[src/rtl/if_fetch_stage.sv]
// Instruction-fetch stage: owns the fetch PC, issues credit-limited requests
// to instruction memory, buffers in-order responses in a small FIFO and hands
// {instr, pc} to decode. A redirect flushes the FIFO and marks every response
// still in flight as wrong-path so it is dropped on arrival.
module if_fetch_stage #(
    parameter logic [31:0] RESET_PC = 32'h0000_0000,
    parameter int          DEPTH    = 2
) (
    input  logic        clk,
    input  logic        rst,
    input  logic        redirect_valid,
    input  logic [31:0] redirect_pc,
    output logic        imem_req_valid,
    input  logic        imem_req_ready,
    output logic [31:0] imem_req_addr,
    input  logic        imem_rsp_valid,
    input  logic [31:0] imem_rsp_data,
    output logic        id_valid,
    input  logic        id_ready,
    output logic [31:0] id_instr,
    output logic [31:0] id_pc
);
    localparam int CW = $clog2(DEPTH + 1);
    localparam int AW = $clog2(DEPTH);

    logic [31:0]   fpc_q, fpc_d;
    logic [31:0]   rsp_pc_q, rsp_pc_d;
    logic [CW-1:0] occ_q, occ_d;
    logic [CW-1:0] out_q, out_d;
    logic [CW-1:0] drop_q, drop_d;
    logic [AW-1:0] wr_q, wr_d;
    logic [AW-1:0] rd_q, rd_d;
    logic [31:0]   instr_q [DEPTH];
    logic [31:0]   pc_q    [DEPTH];

    logic [CW:0] used;
    logic        req_fire;
    logic        push;
    logic        pop;

    // Credit comes from registered counts only, so a pop never frees a slot
    // for a request in the same cycle.
    assign used           = {1'b0, occ_q} + {1'b0, out_q};
    assign imem_req_valid = !rst && !redirect_valid && (used < (CW+1)'(DEPTH));
    assign imem_req_addr  = fpc_q;
    assign req_fire       = imem_req_valid && imem_req_ready;

    assign push     = imem_rsp_valid && !redirect_valid && (drop_q == '0);
    assign id_valid = (occ_q != '0) && !redirect_valid;
    assign pop      = id_valid && id_ready;
    assign id_instr = instr_q[rd_q];
    assign id_pc    = pc_q[rd_q];

    // Next-state for PCs, counters and FIFO pointers; redirect overrides all.
    always_comb begin
        fpc_d    = fpc_q;
        rsp_pc_d = rsp_pc_q;
        occ_d    = occ_q;
        out_d    = out_q + CW'(req_fire) - CW'(imem_rsp_valid);
        drop_d   = drop_q;
        wr_d     = wr_q;
        rd_d     = rd_q;
        if (redirect_valid) begin
            fpc_d    = redirect_pc;
            rsp_pc_d = redirect_pc;
            occ_d    = '0;
            wr_d     = '0;
            rd_d     = '0;
            // Pending drops are already a subset of outstanding, so after a
            // redirect every response still in flight is wrong-path.
            drop_d   = out_q - CW'(imem_rsp_valid && (out_q != '0));
        end else begin
            if (req_fire)
                fpc_d = fpc_q + 32'd4;
            if (imem_rsp_valid && (drop_q != '0))
                drop_d = drop_q - CW'(1);
            if (push) begin
                wr_d     = wr_q + AW'(1);
                rsp_pc_d = rsp_pc_q + 32'd4;
            end
            if (pop)
                rd_d = rd_q + AW'(1);
            occ_d = occ_q + CW'(push) - CW'(pop);
        end
    end

    // State registers.
    always_ff @(posedge clk or posedge rst) begin
        if (rst) begin
            fpc_q    <= RESET_PC;
            rsp_pc_q <= RESET_PC;
            occ_q    <= '0;
            out_q    <= '0;
            drop_q   <= '0;
            wr_q     <= '0;
            rd_q     <= '0;
        end else begin
            fpc_q    <= fpc_d;
            rsp_pc_q <= rsp_pc_d;
            occ_q    <= occ_d;
            out_q    <= out_d;
            drop_q   <= drop_d;
            wr_q     <= wr_d;
            rd_q     <= rd_d;
        end
    end

    // FIFO storage; cleared on reset so the head reads zero while empty.
    always_ff @(posedge clk or posedge rst) begin
        if (rst) begin
            for (int i = 0; i < DEPTH; i++) begin
                instr_q[i] <= '0;
                pc_q[i]    <= '0;
            end
        end else if (push) begin
            instr_q[wr_q] <= imem_rsp_data;
            pc_q[wr_q]    <= rsp_pc_q;
        end
    end
endmodule

[config.mk]
export PLATFORM = asap7
export DESIGN_NAME = if_fetch_stage
export DESIGN_NICKNAME = d
export VERILOG_FILES = /design/src/rtl/if_fetch_stage.sv
export SDC_FILE = /design/constraint.sdc
export NUM_CORES = 1
export LEC_CHECK = 0
export ABC_AREA = 1
export BUFFER_PORTS_ARGS = -buffer_cell BUFx4_ASAP7_75t_R
export CAP_MARGIN = 10
export CORE_ASPECT_RATIO = 0.6
export CORE_MARGIN = 2
export CORE_UTILIZATION = 46
export CORNER = TC
export DETAILED_ROUTE_END_ITERATION = 12
export MAX_ROUTING_LAYER = M5
export PLACE_DENSITY = 0.67
export SETUP_SLACK_MARGIN = 40.0
export SYNTH_ARGS = -nofsm -noshare
export SYNTH_HDL_FRONTEND = slang
export SYNTH_SLANG_ARGS = --single-unit
export TNS_END_PERCENT = 50
[constraint.sdc]
# times in ps, capacitances in fF
create_clock -name clk -period 745 [get_ports clk]
set_input_delay 74.5 -clock clk [delete_from_list [all_inputs] [get_ports clk]]
set_output_delay 74.5 -clock clk [all_outputs]
set_load 2 [all_outputs]
==> results of run 1 <==
==> flip-flops by register name, indices dropped and copies added (netlist names), 2 cells and up <==
signal and flops:
out_q 2, instr_q 64, occ_q 2, rsp_pc_q 31, pc_q 64, imem_req_addr 31
drop_q 2
==> worst max path at each step <==
stage,slack [ps],depth (start not counted),to,startpoint
detailed placement,265,7,pc_q[52],redirect_valid
global placement,270,7,pc_q[51],redirect_valid
CTS,269,4,id_pc[18],rd_q
floorplan,128,1,drop_q[0],rst
finish,254,4,id_pc[23],rd_q
global route,244,4,id_pc[19],rd_q
==> worst max-delay path: stages, from the launching register on <==
cell         delay, ps
DFFASRHQNx1        137
BUFx6f              61
NOR2x1              34
AO21x1              28
BUFx4               28
==> cells by family after synthesis <==
| kind of cell | Yosys count |
|---|---|
| and+or+nand+nor | 447 |
| AOI/OAI and AO/OA | 362 |
| buffers and inverters | 226 |
| DFF | 198 |
| xor gates and xnor gates | 28 |
| other | 1 |
==> metrics by stage <==
step                      cells  worst slack, ps  instance area (µm²)
after floorplan            1459              128                  178
after global placement     1666              270                  193
after detailed placement   1666              265                  193
after CTS                  1698              269                  200
after global routing       1698              244                  200
final                      1698              254                  200
==> where the power goes <==
group	switching [mW]	internal, mW	total, mW
clock	0.136	0.172	0.308
sequential	0.0914	0.470	0.562
combinational	0.295	0.316	0.612
total	0.522	0.958	1.48
==> cells in the mapped netlist (all sizes together), types with 25 or more instances <==
cell type,count
AND2,41
AND3,57
AO21,174
AOI21,35
BUF,79
DFFASRHQN,198
INV,147
NAND2,146
NOR2,186
OA21,70
OAI21,77
XOR2,25
==> layout by cell type, fill, tap and decap left out, types with 4 or more instances in the layout <==
cell,n
NAND2x2,6
NOR2x1,182
AND2x2,41
NAND2x1,140
INVx5,6
OA21x2,70
OR3x1,5
DFFASRHQNx1,198
TIEHIx1,198
AOI21x1,35
NOR2x2,4
INVx1,142
INVx4,4
BUFx3,7
NAND3x1,9
AO21x1,174
OAI21x1,77
XOR2x2,25
AND3x1,57
BUFx4,167
BUFx16f,16
==> routing by layer <==
metal	vias to the layer above	global-route usage	part of all wire
M5	0	0.0265	0.041
M3	678	0.154	0.45
M2	6831	0.214	0.41
M4	156	0.0265	0.097
M1	4447	-	-
M7	-	-	0
M6	0	-	0
==> cell type report <==
class	count	area (µm²)	share of cell area
Timing Repair Buffer	178	18.3	0.0914
Tie cell	198	8.66	0.0432
Tap cell	108	3.15	0.0157
Clock buffer	20	5.76	0.0288
Inverter	147	6.55	0.0327
Clock inverter	12	1.37	0.00684
Sequential cell	198	75.1	0.375
Multi-Input combinational cell	837	81.4	0.407
==> impl_metrics.json, run 1 <==
{
  "clk_path_buf_depth": 2,
  "tightest_slew_ps": 277,
  "crit_required_ps": 671,
  "max_cap_violations": 0,
  "vias": 12100,
  "die_x_um": 28.8,
  "die_area_um2": 543,
  "synth-async-reset-ratio": 1.00,
  "ys_warn_count": 1,
  "wl_m4_um": 378,
  "grt_pass1_vias": 10700,
  "cts_hold_buf": 0,
  "cts_resized": 0,
  "reg2reg_from": "wr_q",
  "m2Wirelength_um": 1590,
  "finish.utilization": 0.557,
  "core_area_um2": 360,
  "timing.setup.critical_path_class": "register to output pin",
  "h-tree-depth": 4,
  "crit-reg2reg-capture": "pc_q[0]",
  "status": "complete, no violations",
  "synthAdderAreaFrac": 0,
  "ys.flop_type": "DFFASRHQNx1",
  "cts-root-buf": "BUFx8",
  "clock_skew_ps": 9.17,
  "grt_usage": 0.111,
  "leakage_nw": 138,
  "ios": 168,
  "synth_xor_area_frac": 0.0265,
  "grt_max_degree": 101,
  "wl_um": 3890,
  "clk_latency_ps": 83,
  "arrival_ps": 417,
  "yosys.area_share.simple": 0.240,
  "tritoncts": "done",
  "start_util": 0.471,
  "endpoint_kind": "output pin",
  "peakVddDrop_mv": 2.17,
  "grt_pass1_wl_um": 6020,
  "postRouteAntennaNets": 0,
  "synth_comb_area_leader": "simple AND/OR/NAND/NOR gates",
  "relSlewSlack": 0.134,
  "vias_per_cell": 7.13,
  "fin_crit_sh": 0.659,
  "seq_area_frac_synth": 0.443,
  "grt-ovfl-total": 0,
  "rsz0062_at_grt": "false",
  "whs_ps": 21.9,
  "synth_seq_cells": 198,
  "clock_sinks": 198,
  "wire_per_inst_um": 2.29,
  "num_antenna_cells": 0,
  "synth_top_area_frac": 0.443,
  "synth.area.top_cells": "DFFASRHQNx1 44%, NOR2x1 9.4%, AO21x1 9.0%, NAND2x1 7.2%, OAI21x1 5.3%",
  "post-cts-setup-buffers": 0,
  "cp_max_fo": 58,
  "io_buffers": 167,
  "synth.distinct_cells": 29,
  "cp-start-kind": "register",
  "hold_viol": 0,
  "avgSynthCellArea_um2": 0.134,
  "p_per_area_nw_per_um2": 7390,
  "report.final.setup_viol": 0,
  "routed-wl-m3_um": 1750,
  "synth_area_um2": 169,
  "drcViolationCount": 0,
  "synth_cells": 1262,
  "finalMaxSlewViolations": 0,
  "r2r_slack_ps": 312,
  "drive_gt1_frac": 0.230,
  "cts.reportedPaths.clkPinSlew_ps": 15,
  "yosys.area.top_type": "DFFASRHQNx1",
  "place_congestion": 0.647,
  "dr.first_iter.drc_count": 298,
  "r2r_cells": 5,
  "fin_nets": 1647,
  "place_hpwl_um": 2800,
  "p_total_mw": 1.48,
  "cts_made_buffers": 17,
  "holdPathStages": 2,
  "holdCritPathClass": "primary input to register",
  "syn_to_final_growth_pct": 18.2,
  "die_h_um": 18.9,
  "nFillCells": 1973,
  "max_freq_mhz": 2040,
  "synth_compound_area_frac": 0.214,
  "hold_end": "imem_req_addr[1]",
  "finalSetupTns_ps": 0,
  "min_from": "redirect_pc[1]",
  "fin_crit_ps": 491,
  "dr.pass1.iters": 4,
  "num_rows": 54
}
Power figures use the tool's default switching activity.
==> inputs of run 2 (changes only) <==
- ABC_AREA: 1 -> 0
- PLACE_DENSITY: 0.67 -> 0.7
- clock period: 745 -> 446 ps (I/O delays scaled with it)
==> run 2 against run 1 <==
Effect of this change: critical path depth grew 3; design area is 4.5% lower; clock skew is 2.3 ps lower; cell count fell by 5.7%; power grew 60%; critical path type is now register to register; critical endpoint is now rsp_pc_q[26]; largest power group unchanged.
==> impl_metrics.json, run 2 <==
{
  "status": "complete, no violations",
  "clk_path_buf_depth": 2,
  "io_buffers": 167,
  "syn_to_final_growth_pct": 23.4,
  "seq_area_frac_synth": 0.484,
  "clock_sinks": 198,
  "yosysMostFrequentCell": "DFFASRHQNx1",
  "synth_seq_cells": 198,
  "finalSetupTns_ps": 0,
  "synth_area_um2": 155,
  "cp_num_cells": 7,
  "cts-root-buf": "BUFx8",
  "synth_commonest_cells": "198 x DFFASRHQNx1, 168 x OA21x2, 136 x INVx1",
  "whs_ps": 4.78,
  "endpoint": "rsp_pc_q[26]",
  "start_util": 0.468,
  "grt_max_degree": 116,
  "crit_required_ps": 506,
  "clk_latency_ps": 81,
  "finalMaxSlewViolations": 0,
  "tightest_slew_ps": 219,
  "dpl.cell_count": 1518,
  "cp_slowest_stage_delay_ps": 71,
  "h-tree-depth": 4,
  "cp-startpoint": "rsp_pc_q[4]",
  "die_area_um2": 504,
  "drcViolationCount": 0,
  "synth_xor_area_frac": 0.0146,
  "final_cells": 1602,
  "avgSynthCellArea_um2": 0.140,
  "synth.area.top_cells": "DFFASRHQNx1 48%, OA21x2 11%, AO21x1 7.4%, NAND2x1 7.0%, INVx1 3.8%",
  "arrival_ps": 450,
  "dr.first_iter.drc_count": 321,
  "postRouteAntennaNets": 0,
  "grt_pass1_wl_um": 5710,
  "holdCritPathClass": "primary input to async pin",
  "wl_m4_um": 364,
  "cts_made_buffers": 17,
  "multiInputGateArea_um2": 67.7,
  "crit_chain": "OR5x1, OR3x1, OR5x1, BUFx3, OR4x1, XNOR2x1, AO21x1",
  "cp_common_cell": "OR5x1",
  "pre_cts_ws_ps": 62.3,
  "finish.utilization": 0.577,
  "vias": 11800,
  "cp_num_buf_inv": 1,
  "max_cap_violations": 0,
  "die_x_um": 27.7,
  "vias_per_cell": 7.40,
  "wire_per_inst_um": 2.32,
  "leakage_nw": 135,
  "max_freq_mhz": 2560,
  "wl_um": 3720,
  "cp-start-kind": "register",
  "die_h_um": 18.2,
  "ys_warn_count": 1,
  "synth-async-reset-ratio": 1.00,
  "fin_crit_sh": 0.875,
  "hold_viol": 0,
  "synth_compound_area_frac": 0.261,
  "yosys.area.top_type": "DFFASRHQNx1",
  "crit-reg2reg-capture": "rsp_pc_q[26]",
  "p_per_area_nw_per_um2": 12400,
  "synth.distinct_cells": 31,
  "timing.setup.critical_path_class": "register to register",
  "grt-ovfl-total": 0,
  "synthAdderAreaFrac": 0,
  "num_antenna_cells": 0,
  "r2r_cells": 7,
  "synth_top_area_frac": 0.484,
  "tritoncts": "done",
  "synth_comb_area_leader": "compound AO/OA/AOI/OAI gates",
  "r2r_slack_ps": 56,
  "top_regs": "instr_q x64, pc_q x64",
  "ys.flop_type": "DFFASRHQNx1",
  "layout_setup_ws_ps": 56.0,
  "relSlewSlack": 0.315,
  "seqCellArea_um2": 75.1,
  "endpoint_kind": "register",
  "place_congestion": 0.611,
  "grt_usage": 0.114,
  "fin_nets": 1556,
  "dr.pass1.iters": 5,
  "cts.reportedPaths.clkPinSlew_ps": 14,
  "yosys.area_share.simple": 0.162,
  "synth_cells": 1104,
  "routed-wl-m3_um": 1800,
  "drive_gt1_frac": 0.331,
  "place_hpwl_um": 2580,
  "core_area_um2": 331,
  "ios": 168,
  "clock_skew_ps": 6.91,
  "rsz0062_at_grt": "false",
  "slowest_stage": "DFFASRHQNx1",
  "num_rows": 52,
  "report.final.setup_viol": 0,
  "reg2reg_from": "rsp_pc_q[4]",
  "cp_max_fo": 11,
  "peakVddDrop_mv": 4.55,
  "m2Wirelength_um": 1390,
  "final_cell_mix": "198 x DFFASRHQNx1, 198 x TIEHIx1, 168 x OA21x2",
  "path_delay_family": "simple AND/OR/NAND/NOR gates",
  "grt_pass1_vias": 10600,
  "fin_crit_ps": 390,
  "nFillCells": 1753
}
run 2: cell types whose count changed in the layout (fill, tap and decap cells not counted), moves of 31 or more:
cell and delta:
NOR2x1 -160, OA21x2 +98, OAI21x1 -68, BUFx2 +52, AO21x1 -43, AO32x1 +31
run 2: final cells by class:
class                      instances  share of cell area
timing repair buffer             247               0.125
tie                              198              0.0453
multi-input combinational        688               0.354
inverter                         136              0.0315
sequential                       198               0.393
clock buffer                      25              0.0327
tap                              104              0.0159
clock inverter                     6             0.00267
run 2: worst reg2reg max path: cells and delay by family (launching register included):
kind / cells / stage delay (ps)
xor+xnor: 1 / 14
simple gates: 4 / 226
flops: 1 / 71
compound gates: 1 / 21
buf+inv: 1 / 39
run 2: what timing repair did:
action | 4_1_cts | 5_1_grt
resized for setup | 0 | 0
endpoints found under the hold margin | 79 | 2
endpoints found under the setup margin | 0 | 23
hold buffers | 46 | 2
setup buffers | 0 | 5
run 2: routing by layer:
| layer | global-route usage | up-vias | part of all wire |
|---|---|---|---|
| M7 | - | - | 0 |
| M6 | - | 0 | 0 |
| M5 | 0.0217 | 0 | 0.045 |
| M4 | 0.0287 | 146 | 0.098 |
| M3 | 0.172 | 776 | 0.48 |
| M2 | 0.207 | 6620 | 0.37 |
| M1 | - | 4307 | - |
run 2: where the power goes:
part	switching (mW)	internal, mW	total (mW)
clock network	0.211	0.296	0.508
logic	0.401	0.552	0.953
registers	0.139	0.766	0.905
run 2: through the flow:
step	cell area, µm²	power [mW]
2_1_floorplan	164	1.59
3_3_place_gp	180	1.85
4_1_cts	191	2.38
6_report	191	2.37
3_5_place_dp	180	1.86
5_1_grt	191	2.45
run 2: logic make-up (layout without fill, tap and decap cells):
group           after synthesis  in the layout
compound gates              395            395
simple gates                279            279
buf+inv                     217            414
flops                       198            198
xor+xnor                     14             14
other cells                   1            198
run 2: worst min path at each step:
stage | start | end | slack (ps)
4_1_cts | redirect_pc[17] | rsp_pc_q[17] | 0.5
3_5_place_dp | pc_q[20] | pc_q[20] | 58
3_3_place_gp | pc_q[20] | pc_q[20] | 58
2_1_floorplan | redirect_pc[12] | rsp_pc_q[12] | 48
6_report | rst | imem_req_addr[29] | 5
5_1_grt | redirect_pc[1] | imem_req_addr[1] | 5
==> inputs of run 3 (changes only) <==
- CELL_PAD_IN_SITES_DETAIL_PLACEMENT: not set -> 1
- CELL_PAD_IN_SITES_GLOBAL_PLACEMENT: not set -> 2
- CORE_UTILIZATION: 46 -> 35
- PLACE_DENSITY: 0.7 -> not set
- PLACE_DENSITY_LB_ADDON: not set -> 0.1
==> run 3 against run 2 <==
Effect of this change: the run now ends with hold timing unresolved; clock skew up 4.1 ps; count of clock-buffer cells in the layout fell by 3; worst setup slack worse by 2.0 ps; sequential share of layout area fell by 0.43 points; clock power rose by 4%; fmax is 0.50% lower; critical path depth did not move; die area increased by 25%; highest routed layer unchanged; design area rose by 1.1%.
==> impl_metrics.json, run 3 (synthesized netlist as in run 2, its figures left out) <==
{
  "status": "finished, violations left",
  "violations": "hold timing",
  "finalSetupTns_ps": 0,
  "cts_resized": 0,
  "post-cts-setup-buffers": 0,
  "relSlewSlack": 0.235,
  "reg2reg_from": "rsp_pc_q[4]",
  "multiInputGateArea_um2": 67.7,
  "fin_crit_sh": 0.879,
  "timing.setup.critical_path_class": "register to register",
  "die_x_um": 31.2,
  "syn_to_final_growth_pct": 24.7,
  "endpoint_kind": "register",
  "place_congestion": 0.585,
  "cp-startpoint": "rsp_pc_q[4]",
  "die_area_um2": 633,
  "cp-start-kind": "register",
  "cts.reportedPaths.clkPinSlew_ps": 15,
  "place_hpwl_um": 2810,
  "clock_skew_ps": 11.0,
  "drive_gt1_frac": 0.331,
  "grt_pass1_vias": 10900,
  "num_rows": 59,
  "num_antenna_cells": 0,
  "cp_max_fo": 11,
  "tightest_slew_ps": 245,
  "arrival_ps": 451,
  "hold_viol": 11,
  "cts-root-buf": "BUFx8",
  "peakVddDrop_mv": 4.45,
  "core_area_um2": 432,
  "grt_usage": 0.101,
  "clk_latency_ps": 85,
  "max_freq_mhz": 2550,
  "clock_sinks": 198,
  "whs_ps": -8.34,
  "fin_nets": 1555,
  "ios": 168,
  "max_cap_violations": 0,
  "cts_made_buffers": 17,
  "m2Wirelength_um": 1670,
  "p_per_area_nw_per_um2": 12300,
  "crit_required_ps": 505,
  "final_cell_mix": "198 x DFFASRHQNx1, 198 x TIEHIx1, 168 x OA21x2",
  "top_regs": "instr_q x64, pc_q x64",
  "routed-wl-m3_um": 1910,
  "seqCellArea_um2": 75.1,
  "grt-ovfl-total": 0,
  "start_util": 0.359,
  "holdCritPathClass": "primary input to async pin",
  "dr.first_iter.drc_count": 238,
  "clk_path_buf_depth": 2,
  "die_h_um": 20.3,
  "io_buffers": 167,
  "nFillCells": 2803,
  "postRouteAntennaNets": 0,
  "wire_per_inst_um": 2.46,
  "dr.pass1.iters": 4,
  "h-tree-depth": 4,
  "fin_crit_ps": 392,
  "tritoncts": "done",
  "vias": 11700,
  "leakage_nw": 134,
  "vias_per_cell": 7.09,
  "rsz0062_at_grt": "false",
  "finalMaxSlewViolations": 0,
  "wl_um": 4040,
  "wl_m4_um": 259,
  "grt_pass1_wl_um": 6230,
  "grt_max_degree": 93,
  "report.final.setup_viol": 0,
  "drcViolationCount": 0
}
## run 3: cell types whose count changed in the layout (fill, tap and decap cells not counted)
cell,delta
BUFx10,-2
BUFx2,+3
BUFx3,-7
BUFx6f,+2
CKINVDCx5p33,+4
INVx3,-1
INVx6,+1
## run 3: timing repair
action / CTS / global route
setup endpoints to repair: 0 / 1
endpoints found under the hold margin: 88 / 0
hold buffers: 54 / 0
## run 3: worst paths after layout
| path | endpoint | slack [ps] | cells past startpoint |
|---|---|---|---|
| max in group asynchronous | pc_q[23] | 295 | 3 |
| worst min-delay path | imem_req_addr[2] | -8 | 2 |
| min in group clk | rsp_pc_q[0] | 6 | 3 |
| worst max-delay path | rsp_pc_q[26] | 54 | 7 |
| worst min register to register | pc_q[7] | 57 | 1 |
| worst max register to register | rsp_pc_q[26] | 54 | 7 |
## run 3: worst max-delay path, cell delays in order, from the launching register on
cell and delay (ps):
DFFASRHQNx1 72, OR5x1 61, OR3x1 47, OR5x1 66
BUFx3 39, OR4x1 46, XNOR2x1 14, AO21x1 21
## run 3: through the flow
stage	cells	utilization	area [µm²]	setup WS, ps	total power, mW
2_1_floorplan	1301	-	164	77.4	1.59
3_3_place_gp	1560	0.420	181	61.3	1.86
3_5_place_dp	1560	0.420	181	57.2	1.87
4_1_cts	1646	0.448	193	50.1	2.41
5_1_grt	1646	0.448	193	43.5	2.48
6_report	1646	0.448	193	54.0	2.38
## run 3: area by class of cell
class	instances	share of cell area
flip-flops and latches	198	0.388
multi-input cells	688	0.350
repair buffers	246	0.122
tie cells	198	0.0448
clock buffers	22	0.0312
inverters	136	0.0312
well taps	148	0.0223
clock inverters	10	0.00950
## run 3: power breakdown
part | internal (mW) | switching, mW | total, mW
Combinational | 0.550 | 0.402 | 0.952
Clock | 0.297 | 0.230 | 0.527
Sequential | 0.766 | 0.138 | 0.903
## run 3: per-layer routing
layer | vias to the layer above | part of all wire | global-route usage
M3 | 485 | 0.47 | 0.151
M5 | 0 | 0.049 | 0.0243
M4 | 151 | 0.064 | 0.0231
M1 | 4305 | - | -
M7 | - | 0 | -
M6 | 0 | 0 | -
M2 | 6722 | 0.41 | 0.180
